## config.mk

```make
export PLATFORM = asap7
export DESIGN_NAME = s_block_writer
export DESIGN_NICKNAME = d
export VERILOG_FILES = /design/src/rtl/s_block_writer.sv
export SDC_FILE = /design/constraint.sdc
export NUM_CORES = 1
export LEC_CHECK = 0
export BUFFER_PORTS_ARGS = -buffer_cell BUFx2_ASAP7_75t_R
export CORE_MARGIN = 2
export CORE_UTILIZATION = 60
export CORNER = TC
export DETAILED_ROUTE_END_ITERATION = 10
export PLACE_DENSITY_LB_ADDON = 0.2
export SYNTH_ARGS = -nofsm -noshare
export SYNTH_HDL_FRONTEND = slang
export SYNTH_SLANG_ARGS = --single-unit
```

## constraint.sdc

```tcl
# times in ps, capacitances in fF
create_clock -name CLOCK_50_I -period 1295 [get_ports CLOCK_50_I]
set_input_delay 129.5 -clock CLOCK_50_I [delete_from_list [all_inputs] [get_ports CLOCK_50_I]]
set_output_delay 129.5 -clock CLOCK_50_I [all_outputs]
set_load 2 [all_outputs]
```

## src/rtl/s_block_writer.sv

```systemverilog
// s_block_writer: drains one 8x8 S block from the S dual-port RAM, clips
// each signed entry to an 8-bit pixel, packs horizontal pixel pairs into
// 16-bit words and writes the 32 words to SRAM at the block's frame position.
module s_block_writer #(
    parameter logic [17:0] BASE_ADDR     = 18'd0,
    parameter int          WORDS_PER_ROW = 160,
    parameter int          DATA_W        = 32
) (
    input  logic              CLOCK_50_I,
    input  logic              Resetn,
    input  logic              WS_start,
    output logic              WS_done,
    input  logic [4:0]        block_row,
    input  logic [5:0]        block_col,
    output logic [6:0]        S_read_address,
    input  logic [DATA_W-1:0] S_read_data,
    output logic [17:0]       SRAM_address,
    output logic [15:0]       SRAM_write_data,
    output logic              SRAM_we_n
);

    typedef enum logic [1:0] {
        S_WS_IDLE,
        S_WS_LI,
        S_WS_CC,
        S_WS_LO
    } ws_state_t;

    ws_state_t   state_q, state_d;
    logic [4:0]  row_q, row_d;
    logic [5:0]  col_q, col_d;
    logic [5:0]  rd_addr_q, rd_addr_d;
    logic        vld_p0_q, vld_p0_d;
    logic        vld_p1_q, vld_p1_d;
    logic [5:0]  samp_idx_q, samp_idx_d;
    logic [7:0]  hi_byte_q, hi_byte_d;
    logic [17:0] wr_addr_q, wr_addr_d;
    logic [15:0] wr_data_q, wr_data_d;
    logic        we_n_q, we_n_d;
    logic        done_q, done_d;

    // Saturate a signed S entry into the 0..255 pixel range.
    function automatic logic [7:0] clip_pixel(input logic signed [DATA_W-1:0] v);
        if (v[DATA_W-1]) begin
            return 8'd0;
        end else if (|v[DATA_W-2:8]) begin
            return 8'd255;
        end else begin
            return v[7:0];
        end
    endfunction

    // SRAM word address of packed word j (row j/4, word-in-row j%4) of the
    // latched block; wraps modulo 2^18 with no range check.
    function automatic logic [17:0] word_addr(input logic [4:0] row,
                                              input logic [5:0] col,
                                              input logic [4:0] j);
        logic [17:0] line;
        line = (18'(row) << 3) + 18'(j[4:2]);
        return BASE_ADDR + line * 18'(WORDS_PER_ROW) + (18'(col) << 2) + 18'(j[1:0]);
    endfunction

    // Next-state, read-address sequencing and the clip/pack datapath.
    always_comb begin
        state_d    = state_q;
        row_d      = row_q;
        col_d      = col_q;
        rd_addr_d  = rd_addr_q;
        vld_p0_d   = vld_p0_q;
        samp_idx_d = samp_idx_q;
        hi_byte_d  = hi_byte_q;
        wr_addr_d  = wr_addr_q;
        wr_data_d  = wr_data_q;
        we_n_d     = 1'b1;
        done_d     = 1'b0;

        // p0 -> p1: the RAM registers the address, so its data follows one cycle later
        vld_p1_d = vld_p0_q;

        case (state_q)
            S_WS_IDLE: begin
                rd_addr_d = 6'd0;
                vld_p0_d  = 1'b0;
                if (WS_start) begin
                    state_d    = S_WS_LI;
                    row_d      = block_row;
                    col_d      = block_col;
                    vld_p0_d   = 1'b1;
                    samp_idx_d = 6'd0;
                end
            end
            S_WS_LI, S_WS_CC: begin
                if (state_q == S_WS_LI) begin
                    state_d = S_WS_CC;
                end
                // Address stream runs 0..63 and then parks on 63.
                if (rd_addr_q != 6'd63) begin
                    rd_addr_d = rd_addr_q + 6'd1;
                    vld_p0_d  = 1'b1;
                end else begin
                    vld_p0_d  = 1'b0;
                end
                if (state_q == S_WS_CC && vld_p1_q && samp_idx_q == 6'd63) begin
                    state_d = S_WS_LO;
                end
            end
            S_WS_LO: begin
                state_d  = S_WS_IDLE;
                vld_p0_d = 1'b0;
                done_d   = 1'b1;
            end
            default: begin
                state_d = S_WS_IDLE;
            end
        endcase

        // p1 -> p2: even entries park in the high byte, odd entries complete a word
        if (vld_p1_q) begin
            samp_idx_d = samp_idx_q + 6'd1;
            if (!samp_idx_q[0]) begin
                hi_byte_d = clip_pixel(S_read_data);
            end else begin
                wr_data_d = {hi_byte_q, clip_pixel(S_read_data)};
                wr_addr_d = word_addr(row_q, col_q, samp_idx_q[5:1]);
                we_n_d    = 1'b0;
            end
        end
    end

    // Control state and registered outputs; reset aborts any block in flight.
    always_ff @(posedge CLOCK_50_I or negedge Resetn) begin
        if (!Resetn) begin
            state_q    <= S_WS_IDLE;
            row_q      <= 5'd0;
            col_q      <= 6'd0;
            rd_addr_q  <= 6'd0;
            vld_p0_q   <= 1'b0;
            vld_p1_q   <= 1'b0;
            samp_idx_q <= 6'd0;
            wr_addr_q  <= 18'd0;
            wr_data_q  <= 16'd0;
            we_n_q     <= 1'b1;
            done_q     <= 1'b0;
        end else begin
            state_q    <= state_d;
            row_q      <= row_d;
            col_q      <= col_d;
            rd_addr_q  <= rd_addr_d;
            vld_p0_q   <= vld_p0_d;
            vld_p1_q   <= vld_p1_d;
            samp_idx_q <= samp_idx_d;
            wr_addr_q  <= wr_addr_d;
            wr_data_q  <= wr_data_d;
            we_n_q     <= we_n_d;
            done_q     <= done_d;
        end
    end

    // High-byte holding register; always written before it is consumed.
    always_ff @(posedge CLOCK_50_I) begin
        hi_byte_q <= hi_byte_d;
    end

    assign WS_done         = done_q;
    assign S_read_address  = {1'b0, rd_addr_q};
    assign SRAM_address    = wr_addr_q;
    assign SRAM_write_data = wr_data_q;
    assign SRAM_we_n       = we_n_q;

endmodule

```

==> results of run 1 <==
==> cells in the mapped netlist (2+ instances only) <==
| library cell | instances |
|---|---|
| INVx1 | 61 |
| OA21x2 | 34 |
| BUFx2 | 22 |
| MAJx2 | 5 |
| XNOR2x2 | 9 |
| DFFHQNx1 | 8 |
| OR2x2 | 4 |
| AO31x2 | 2 |
| AOI21x1 | 2 |
| AND2x2 | 20 |
| AO21x1 | 41 |
| AND3x1 | 9 |
| FAx1 | 3 |
| OAI21x1 | 4 |
| OA31x2 | 2 |
| NOR2x1 | 34 |
| OR5x1 | 4 |
| OR4x1 | 6 |
| OR3x1 | 19 |
| XOR2x2 | 5 |
| DFFASRHQNx1 | 61 |
| NAND2x1 | 24 |
| BUFx6f | 2 |
| AOI22x1 | 2 |
| AND4x1 | 4 |
| AO32x1 | 3 |
| OA211x2 | 3 |
==> report_power, final <==
group	internal (mW)	total (mW)	leakage [nW]	switching, mW
clock	0.0158	0.0392	1.73	0.0234
sequential	0.107	0.139	12.4	0.0319
combinational	0.110	0.211	28.7	0.101
==> cells by family after synthesis <==
family | count (synthesis)
and+or+nand+nor | 125
DFF | 69
AOI/OAI and AO/OA | 97
xor gates and xnor gates | 15
adders and majority gates | 8
buffers and inverters | 85
other | 2
==> metal layers <==
| layer | GRT usage [%] | vias to the layer above | routed length (um) |
|---|---|---|---|
| M4 | 2.748 | 62 | 111 |
| M1 | - | 1502 | - |
| M7 | 0 | - | 0 |
| M2 | 15.12 | 2059 | 375 |
| M6 | 0 | 2 | 0 |
| M5 | 3.234 | 2 | 80 |
| M3 | 13.41 | 252 | 499 |
==> area by class of cell <==
cell class,count,area share (%)
Clock buffer,12,1.721
Sequential cell,69,38.53
Tie cell,64,4.237
Multi-Input combinational cell,245,38.28
Timing Repair Buffer,87,9.643
Tap cell,68,3.001
Clock inverter,4,0.5516
Inverter,61,4.038
==> flip-flops by register name, summed over array words and instances (netlist names) <==
register / cells
col_q: 6
rd_addr_q: 6
SRAM_address: 16
hi_byte_q: 8
SRAM_we_n: 1
state_q: 2
vld_p0_q: 1
samp_idx_q: 6
WS_done: 1
SRAM_write_data: 16
vld_p1_q: 1
row_q: 5
==> through the flow <==
stage	std cells	worst slack, ps	hold WS [ps]	utilization [%]
after global placement	594	824.0	46.98	74.01
after detailed placement	594	817.1	46.91	74.01
after floorplan	463	853.3	46.63	-
after CTS	610	808.4	44.03	75.74
after global routing	610	791.6	47.21	75.74
final	610	805.4	44.10	75.74
==> worst min path at each step <==
| stage | slack, ps | end | cells past startpoint |
|---|---|---|---|
| finish | 44 | vld_p1_q | 1 |
| global route | 47 | vld_p1_q | 1 |
| CTS | 44 | vld_p1_q | 1 |
| detailed placement | 47 | vld_p1_q | 1 |
| global placement | 47 | vld_p1_q | 1 |
| floorplan | 47 | vld_p1_q | 1 |
==> impl_metrics.toml, run 1 <==
[worst_setup_path]
path_buf_inv = 1
cp-endpoint = "SRAM_address[15]"
path_cells = "INVx1, FAx1, OR5x1, OR4x1, OR3x1, OR3x1, AOI22x1"
cp.depth = 7
critical-path-max-stage-delay_ps = 107
path_max_fanout = 11
criticalPathCategory = "reg -> reg"
path_delay_family = "simple AND/OR/NAND/NOR gates"
r2r-end = "SRAM_address[15]"
reg2reg_slack_ps = 805
r2r-start = "samp_idx_q[4]"
crit_required_ps = 1336
slowest_stage = "DFFASRHQNx1"
crit_start = "samp_idx_q[4]"
cp_common_cell = "OR3x1"
r2r_cells = 7
critPathLaunchType = "flip-flop"
cp.arrival_ps = 531
endpoint_kind = "flip-flop"

[floorplanning]
core_area_um2 = 87.25
row_count = 34
io_pins = 89
die_area_um2 = 185.2
die_w_um = 13.61
start_util_pct = 63.50
fp.dieH_um = 13.61

[cells_and_area]
stdcell_area_um2 = 66.08
seqCellArea_um2 = 25.46
multi_input_area_um2 = 25.30
layout_common_cells = "95 x BUFx2, 61 x DFFASRHQNx1, 61 x TIEHIx1, 61 x INVx1, 41 x AO21x1"
drive_gt1_share_pct = 34.69
layout.cells.most_common = "BUFx2"
final_nets = 586
nFillCells = 473
area_growth_pct = 19.26
antenna_cells = 0

[sta]
period_share_pct = 37.81
rsz0062_at_grt = "false"
fin_crit_ps = 489.6
hold_viol = 0
fin_tns_setup_ps = 0
slew_headroom_pct = 33.04
finalSetupViolations = 0
slew_violations = 0
tightest_slew_ps = 214.3
fmax_mhz = 2042
finClkSkew_ps = 7.409

[synth]
yosysUniqueCellTypes = 35
synth_flop_cell = "DFFASRHQNx1"
synth_xor_xnor_area_share_pct = 4.368
synth_cells = 401
syn_area_per_cell_um2 = 0.1382
syn_area_um2 = 55.40
synth_top_area_cell = "DFFASRHQNx1"
synth_top_area_share_pct = 41.74
ys_seq_elements = 69
synth_compound_area_share_pct = 18.66
synth_fa_ha_area_share_pct = 2.289
synthSimpleGateAreaFrac_pct = 20.34
synth_comb_area_leader = "simple AND/OR/NAND/NOR gates"
synth_area_leaders = "DFFASRHQNx1 42%, AO21x1 6.5%, OA21x2 6.3%"
yosysSeqAreaShare_pct = 45.95
ys_warn_count = 1
async_flop_share_pct = 88.41

[cts]
numCtsBuffers = 9
clk-insertion-delay-late_ps = 64
htreeDepth = 3
tritoncts = "done"
path_clk_slew_ps = 39
post_cts_resized = 0
clockBufferDepth = 2
cts_sinks = 69
clk_root_buffer_cell = "BUFx2"
holdBufCountCts = 0
post_cts.repair.setup_buffers = 0

[global_routing]
grt_pass1_wl_um = 1704
grt_pass1_vias = 3699
gr-total-overflow = 0
grtUsageTotal_pct = 7.005
grt_max_degree = 62

[power]
finalPower_uw = 389.7
leakagePower_nw = 42.83
power-per-cell-area_nw_per_um2 = 5898
ir_worst_vdd_mv = 2.032

[routing]
finalWirelength_um = 1066
drc = 0
routedWlPerCell_um = 1.748
drt-pass1-iter-count = 3
drtIter0Drc = 70
vias_per_cell = 6.359
via_count = 3879
ant_nets = 0

[outcome]
status = "completed"

[placement]
port_buffers = 85
dp_hpwl_um = 838.8
post_dp_cell_area_um2 = 64.57
gp_congestion = 0.5643

[worst_hold_path]
min_path_type = "reg -> reg"
hold_start = "vld_p0_q"

[flow_run]
maxCapViolCount = 0
No activity file was read; power rests on OpenSTA's default activity.
==> run 2: changes to the inputs <==
CORE_UTILIZATION = 50   (was 60)
clock period = 410 ps   (was 1295 ps; I/O delays follow)
==> impl_metrics.toml, run 2 (same netlist as run 1, synthesis figures left out) <==
[routing]
routedWlPerCell_um = 1.685
drtIter0Drc = 87
vias_per_cell = 6.116
wl_m3_um = 519
finalWirelength_um = 1100
dr_wl_m4_um = 95
m2_length_um = 420
ant_nets = 0
drt-pass1-iter-count = 4
via_count = 3994
drc = 0

[sta]
timing.hold.ws_ps = 2.659
rsz0062_at_grt = "false"
period_share_pct = 96.73
tightest_slew_ps = 175.6
timing.final.ws_setup_ps = 13.40
finClkSkew_ps = 6.679
fin_crit_ps = 396.6
fmax_mhz = 2521
finalSetupViolations = 0
slew_headroom_pct = 45.11
hold_viol = 0
slew_violations = 0

[cts]
cts_sinks = 69
path_clk_slew_ps = 40
numCtsBuffers = 9
tritoncts = "done"
clk-insertion-delay-late_ps = 66
htreeDepth = 3
clk_root_buffer_cell = "BUFx2"
clockBufferDepth = 2

[worst_setup_path]
cp.arrival_ps = 441
path_max_fanout = 10
cp_common_cell = "OR3x1"
endpoint_kind = "flip-flop"
cp.depth = 8
path_buf_inv = 1
slowest_stage = "DFFASRHQNx1"
criticalPathCategory = "reg -> reg"
critPathLaunchType = "flip-flop"
r2r_cells = 8
path_cells = "BUFx3, MAJx2, OA211x2, OR5x1, OR4x1, OR3x1, OR3x1, AOI22x1"
path_delay_family = "simple AND/OR/NAND/NOR gates"
crit_required_ps = 454
critical-path-max-stage-delay_ps = 72

[cells_and_area]
multi_input_area_um2 = 25.35
final_nets = 621
final_util_pct = 64.67
layout_common_cells = "113 x BUFx2, 61 x DFFASRHQNx1, 61 x TIEHIx1"
nFillCells = 600
area_growth_pct = 24.82
layout.cells.most_common = "BUFx2"
seqCellArea_um2 = 25.46
fin_cells = 653
antenna_cells = 0
drive_gt1_share_pct = 39.17

[global_routing]
grtUsageTotal_pct = 6.310
grt_pass1_wl_um = 1772
grt_max_degree = 45
gr-total-overflow = 0
grt_pass1_vias = 3651

[placement]
dp_slack_ps = 11.80
gp_congestion = 0.5306
port_buffers = 85
dp_hpwl_um = 839.6
placed_cells = 613

[outcome]
status = "completed"

[floorplanning]
fp.dieH_um = 14.53
die_area_um2 = 211.0
start_util_pct = 51.81
io_pins = 89
core_area_um2 = 106.9
row_count = 38
die_w_um = 14.53

[power]
ir_worst_vdd_mv = 7.081
leakagePower_nw = 46.50
power-per-cell-area_nw_per_um2 = 18160

[worst_hold_path]
min_path_type = "in -> async"

[flow_run]
maxCapViolCount = 0
==> run 2: cell count changes in the layout (fill, tap and decap cells not counted), moves of 2 or more <==
cell   previous run  this run
BUFx2            95       113
BUFx3             2        17
INVx4             0         3
INVx1            61        59
INVx2             0         2
==> run 2: area by class of cell <==
type / instances / area share, %
clock buffers: 10 / 1.244
clock inverters: 6 / 0.8012
inverters: 61 / 3.900
multi-input cells: 245 / 36.66
flip-flops and latches: 69 / 36.81
well taps: 76 / 3.205
tie cells: 64 / 4.048
repair buffers: 122 / 13.32
==> run 2: report_power, final <==
part	switching, mW	internal, mW	total (mW)	leakage, nW
registers	0.0730	0.339	0.412	12.4
logic	0.352	0.374	0.725	32.5
clock network	0.0790	0.0400	0.119	1.59
==> run 2: repair_timing <==
item | 4_1_cts | 5_1_grt
setup endpoints to repair | 1 | 2
endpoints found under the hold margin | 12 | 7
hold buffers | 12 | 7
pin swaps | 1 | 6
setup buffers | 0 | 5
resized for setup | 0 | 0
==> run 2: final timing paths <==
kind | from | end | slack (ps)
worst max-delay path | samp_idx_q[4] | SRAM_address[15] | 13
min in group CLOCK_50_I | block_col[3] | col_q[3] | 6
max in group asynchronous | Resetn | SRAM_address[1] | 294
worst max register to register | samp_idx_q[4] | SRAM_address[15] | 13
worst min-delay path | Resetn | SRAM_address[10] | 3
worst min register to register | vld_p0_q | vld_p1_q | 44
==> run 2: routing by layer <==
| metal | part of all wire (%) | track usage [%] |
|---|---|---|
| M5 | 5.9 | 2.701 |
| M4 | 8.6 | 2.157 |
| M3 | 47 | 12.02 |
| M6 | 0 | 0 |
| M2 | 38 | 14.08 |
| M7 | 0 | 0 |
==> run 2: worst reg2reg max path, stage by stage (launching register included) <==
cell         delay (ps)
DFFASRHQNx1          72
BUFx3                36
MAJx2                40
OA211x2              34
OR5x1                51
OR4x1                47
OR3x1                40
OR3x1                39
AOI22x1              17
==> run 2: through the flow <==
| stage | area (um^2) | setup TNS [ps] | power (mW) |
|---|---|---|---|
| after global routing | 69.15 | 0 | 1.311 |
| final | 69.15 | 0 | 1.256 |
| after detailed placement | 65.92 | 0 | 1.141 |
| after CTS | 68.21 | 0 | 1.259 |
| after floorplan | 58.42 | -5.927 | 1.024 |
| after global placement | 65.92 | 0 | 1.132 |
==> run 3: changes to the inputs <==
CORE_ASPECT_RATIO = 0.75   (was not set)
==> impl_metrics.toml, run 3 (same netlist as run 1, synthesis figures left out) <==
[worst_setup_path]
r2r_cells = 8
criticalPathCategory = "reg -> reg"
path_max_fanout = 3
slowest_stage = "DFFASRHQNx1"
path_cells = "NOR2x1, FAx1, MAJx2, OR5x1, OR4x1, OR3x1, OR3x1, AOI22x1"
cp_common_cell = "OR3x1"
crit_required_ps = 451
critPathLaunchType = "flip-flop"
endpoint_kind = "flip-flop"
cp.arrival_ps = 437
critical-path-max-stage-delay_ps = 73

[routing]
dr_wl_m4_um = 104
m2_length_um = 432
via_count = 3915
finalWirelength_um = 1095
drtIter0Drc = 86
wl_m3_um = 489
ant_nets = 0
vias_per_cell = 6.204
drc = 0
routedWlPerCell_um = 1.735
routed.top_layer = "M5"
drt-pass1-iter-count = 4

[cells_and_area]
nFillCells = 590
layout_common_cells = "98 x BUFx2, 61 x DFFASRHQNx1, 61 x TIEHIx1"
antenna_cells = 0
drive_gt1_share_pct = 37.88
layout.cells.most_common = "BUFx2"
final_nets = 609
area_growth_pct = 24.34
fin_cells = 631

[placement]
dp_hpwl_um = 850.8
gp_congestion = 0.5759
port_buffers = 85
placed_cells = 602

[cts]
cts_sinks = 69
clockBufferDepth = 2
htreeDepth = 3
numCtsBuffers = 9
clk_root_buffer_cell = "BUFx4"
path_clk_slew_ps = 22
holdBufCountCts = 12
tritoncts = "done"
post_cts.repair.setup_buffers = 0
post_cts_resized = 0
clk-insertion-delay-late_ps = 63

[outcome]
status = "completed"

[global_routing]
grt_pass1_vias = 3629
grt_pass1_wl_um = 1774
grt_max_degree = 45
grtUsageTotal_pct = 6.333
gr-total-overflow = 0

[sta]
period_share_pct = 96.60
fmax_mhz = 2525
tightest_slew_ps = 159.2
hold_viol = 0
slew_violations = 0
finClkSkew_ps = 4.219
rsz0062_at_grt = "false"
fin_tns_setup_ps = 0
finalSetupViolations = 0
slew_headroom_pct = 50.26
fin_crit_ps = 396.1

[floorplanning]
fp.dieH_um = 13.12
die_w_um = 16.15
start_util_pct = 51.41
core_area_um2 = 107.8
die_area_um2 = 211.9
io_pins = 89
row_count = 33

[power]
leakagePower_nw = 46.91
power-per-cell-area_nw_per_um2 = 19040
ir_worst_vdd_mv = 4.876

[worst_hold_path]
min_path_type = "in -> async"

[flow_run]
maxCapViolCount = 0
run 3: cell count changes in the layout (fill, tap and decap cells not counted):
cell / previous run / this run
BUFx10: 1 / 4
BUFx2: 113 / 98
BUFx24: 0 / 1
BUFx3: 17 / 10
BUFx4: 0 / 9
BUFx6f: 1 / 2
INVx4: 3 / 0
INVx6: 1 / 0
run 3: metal layers:
layer	up-vias	global-route usage [%]
M1	1548	-
M2	2058	14.15
M3	232	11.43
M4	77	2.871
M5	0	2.822
M6	0	0
M7	-	0
run 3: critical path: cells and delay by family, from the launching register on:
family                   cells  cell delay [ps]
AND/OR/NAND/NOR              5              205
flip-flops                   1               73
adder cells (fa/ha/maj)      2               79
AO/OA/AOI/OAI                1               16
run 3: through the flow:
| stage | util (%) | hold WS (ps) | power (mW) | instance area (um^2) | setup WS, ps |
|---|---|---|---|---|---|
| 6_report | 63.92 | 8.553 | 1.312 | 68.89 | 13.93 |
| 5_1_grt | 63.92 | 7.919 | 1.368 | 68.89 | 5.180 |
| 4_1_cts | 63.85 | 1.624 | 1.322 | 68.82 | 15.52 |
| 3_3_place_gp | 60.86 | 46.98 | 1.134 | 65.60 | 25.30 |
| 2_1_floorplan | - | 14.33 | 1.024 | 58.42 | -5.927 |
| 3_5_place_dp | 60.86 | 46.91 | 1.142 | 65.60 | 20.88 |
run 3: path summary, 6_finish.rpt:
path                       slack (ps)                to         start
setup / recovery                   14  SRAM_address[15]      col_q[3]
hold / removal                      9          row_q[4]        Resetn
setup reg to reg                   14  SRAM_address[15]      col_q[3]
hold reg to reg                    44          vld_p1_q      vld_p0_q
max in group asynchronous         287  SRAM_address[14]        Resetn
min in group CLOCK_50_I            13          row_q[2]  block_row[2]
run 3: layout make-up:
cell class              count  area (um^2)  area share, %
clock buffers              14        2.172          3.153
clock inverters             2       0.1750         0.2540
inverters                  61        2.697          3.915
multi-input cells         245        25.35          36.80
flip-flops and latches     69        25.46          36.95
well taps                  66        1.925          2.794
tie cells                  64        2.799          4.063
repair buffers            110        8.311          12.06
run 3: power by group:
group | switching, mW | internal, mW | total, mW
clock | 0.0721 | 0.107 | 0.179
sequential | 0.0736 | 0.340 | 0.414
combinational | 0.352 | 0.368 | 0.719
total | 0.498 | 0.814 | 1.31
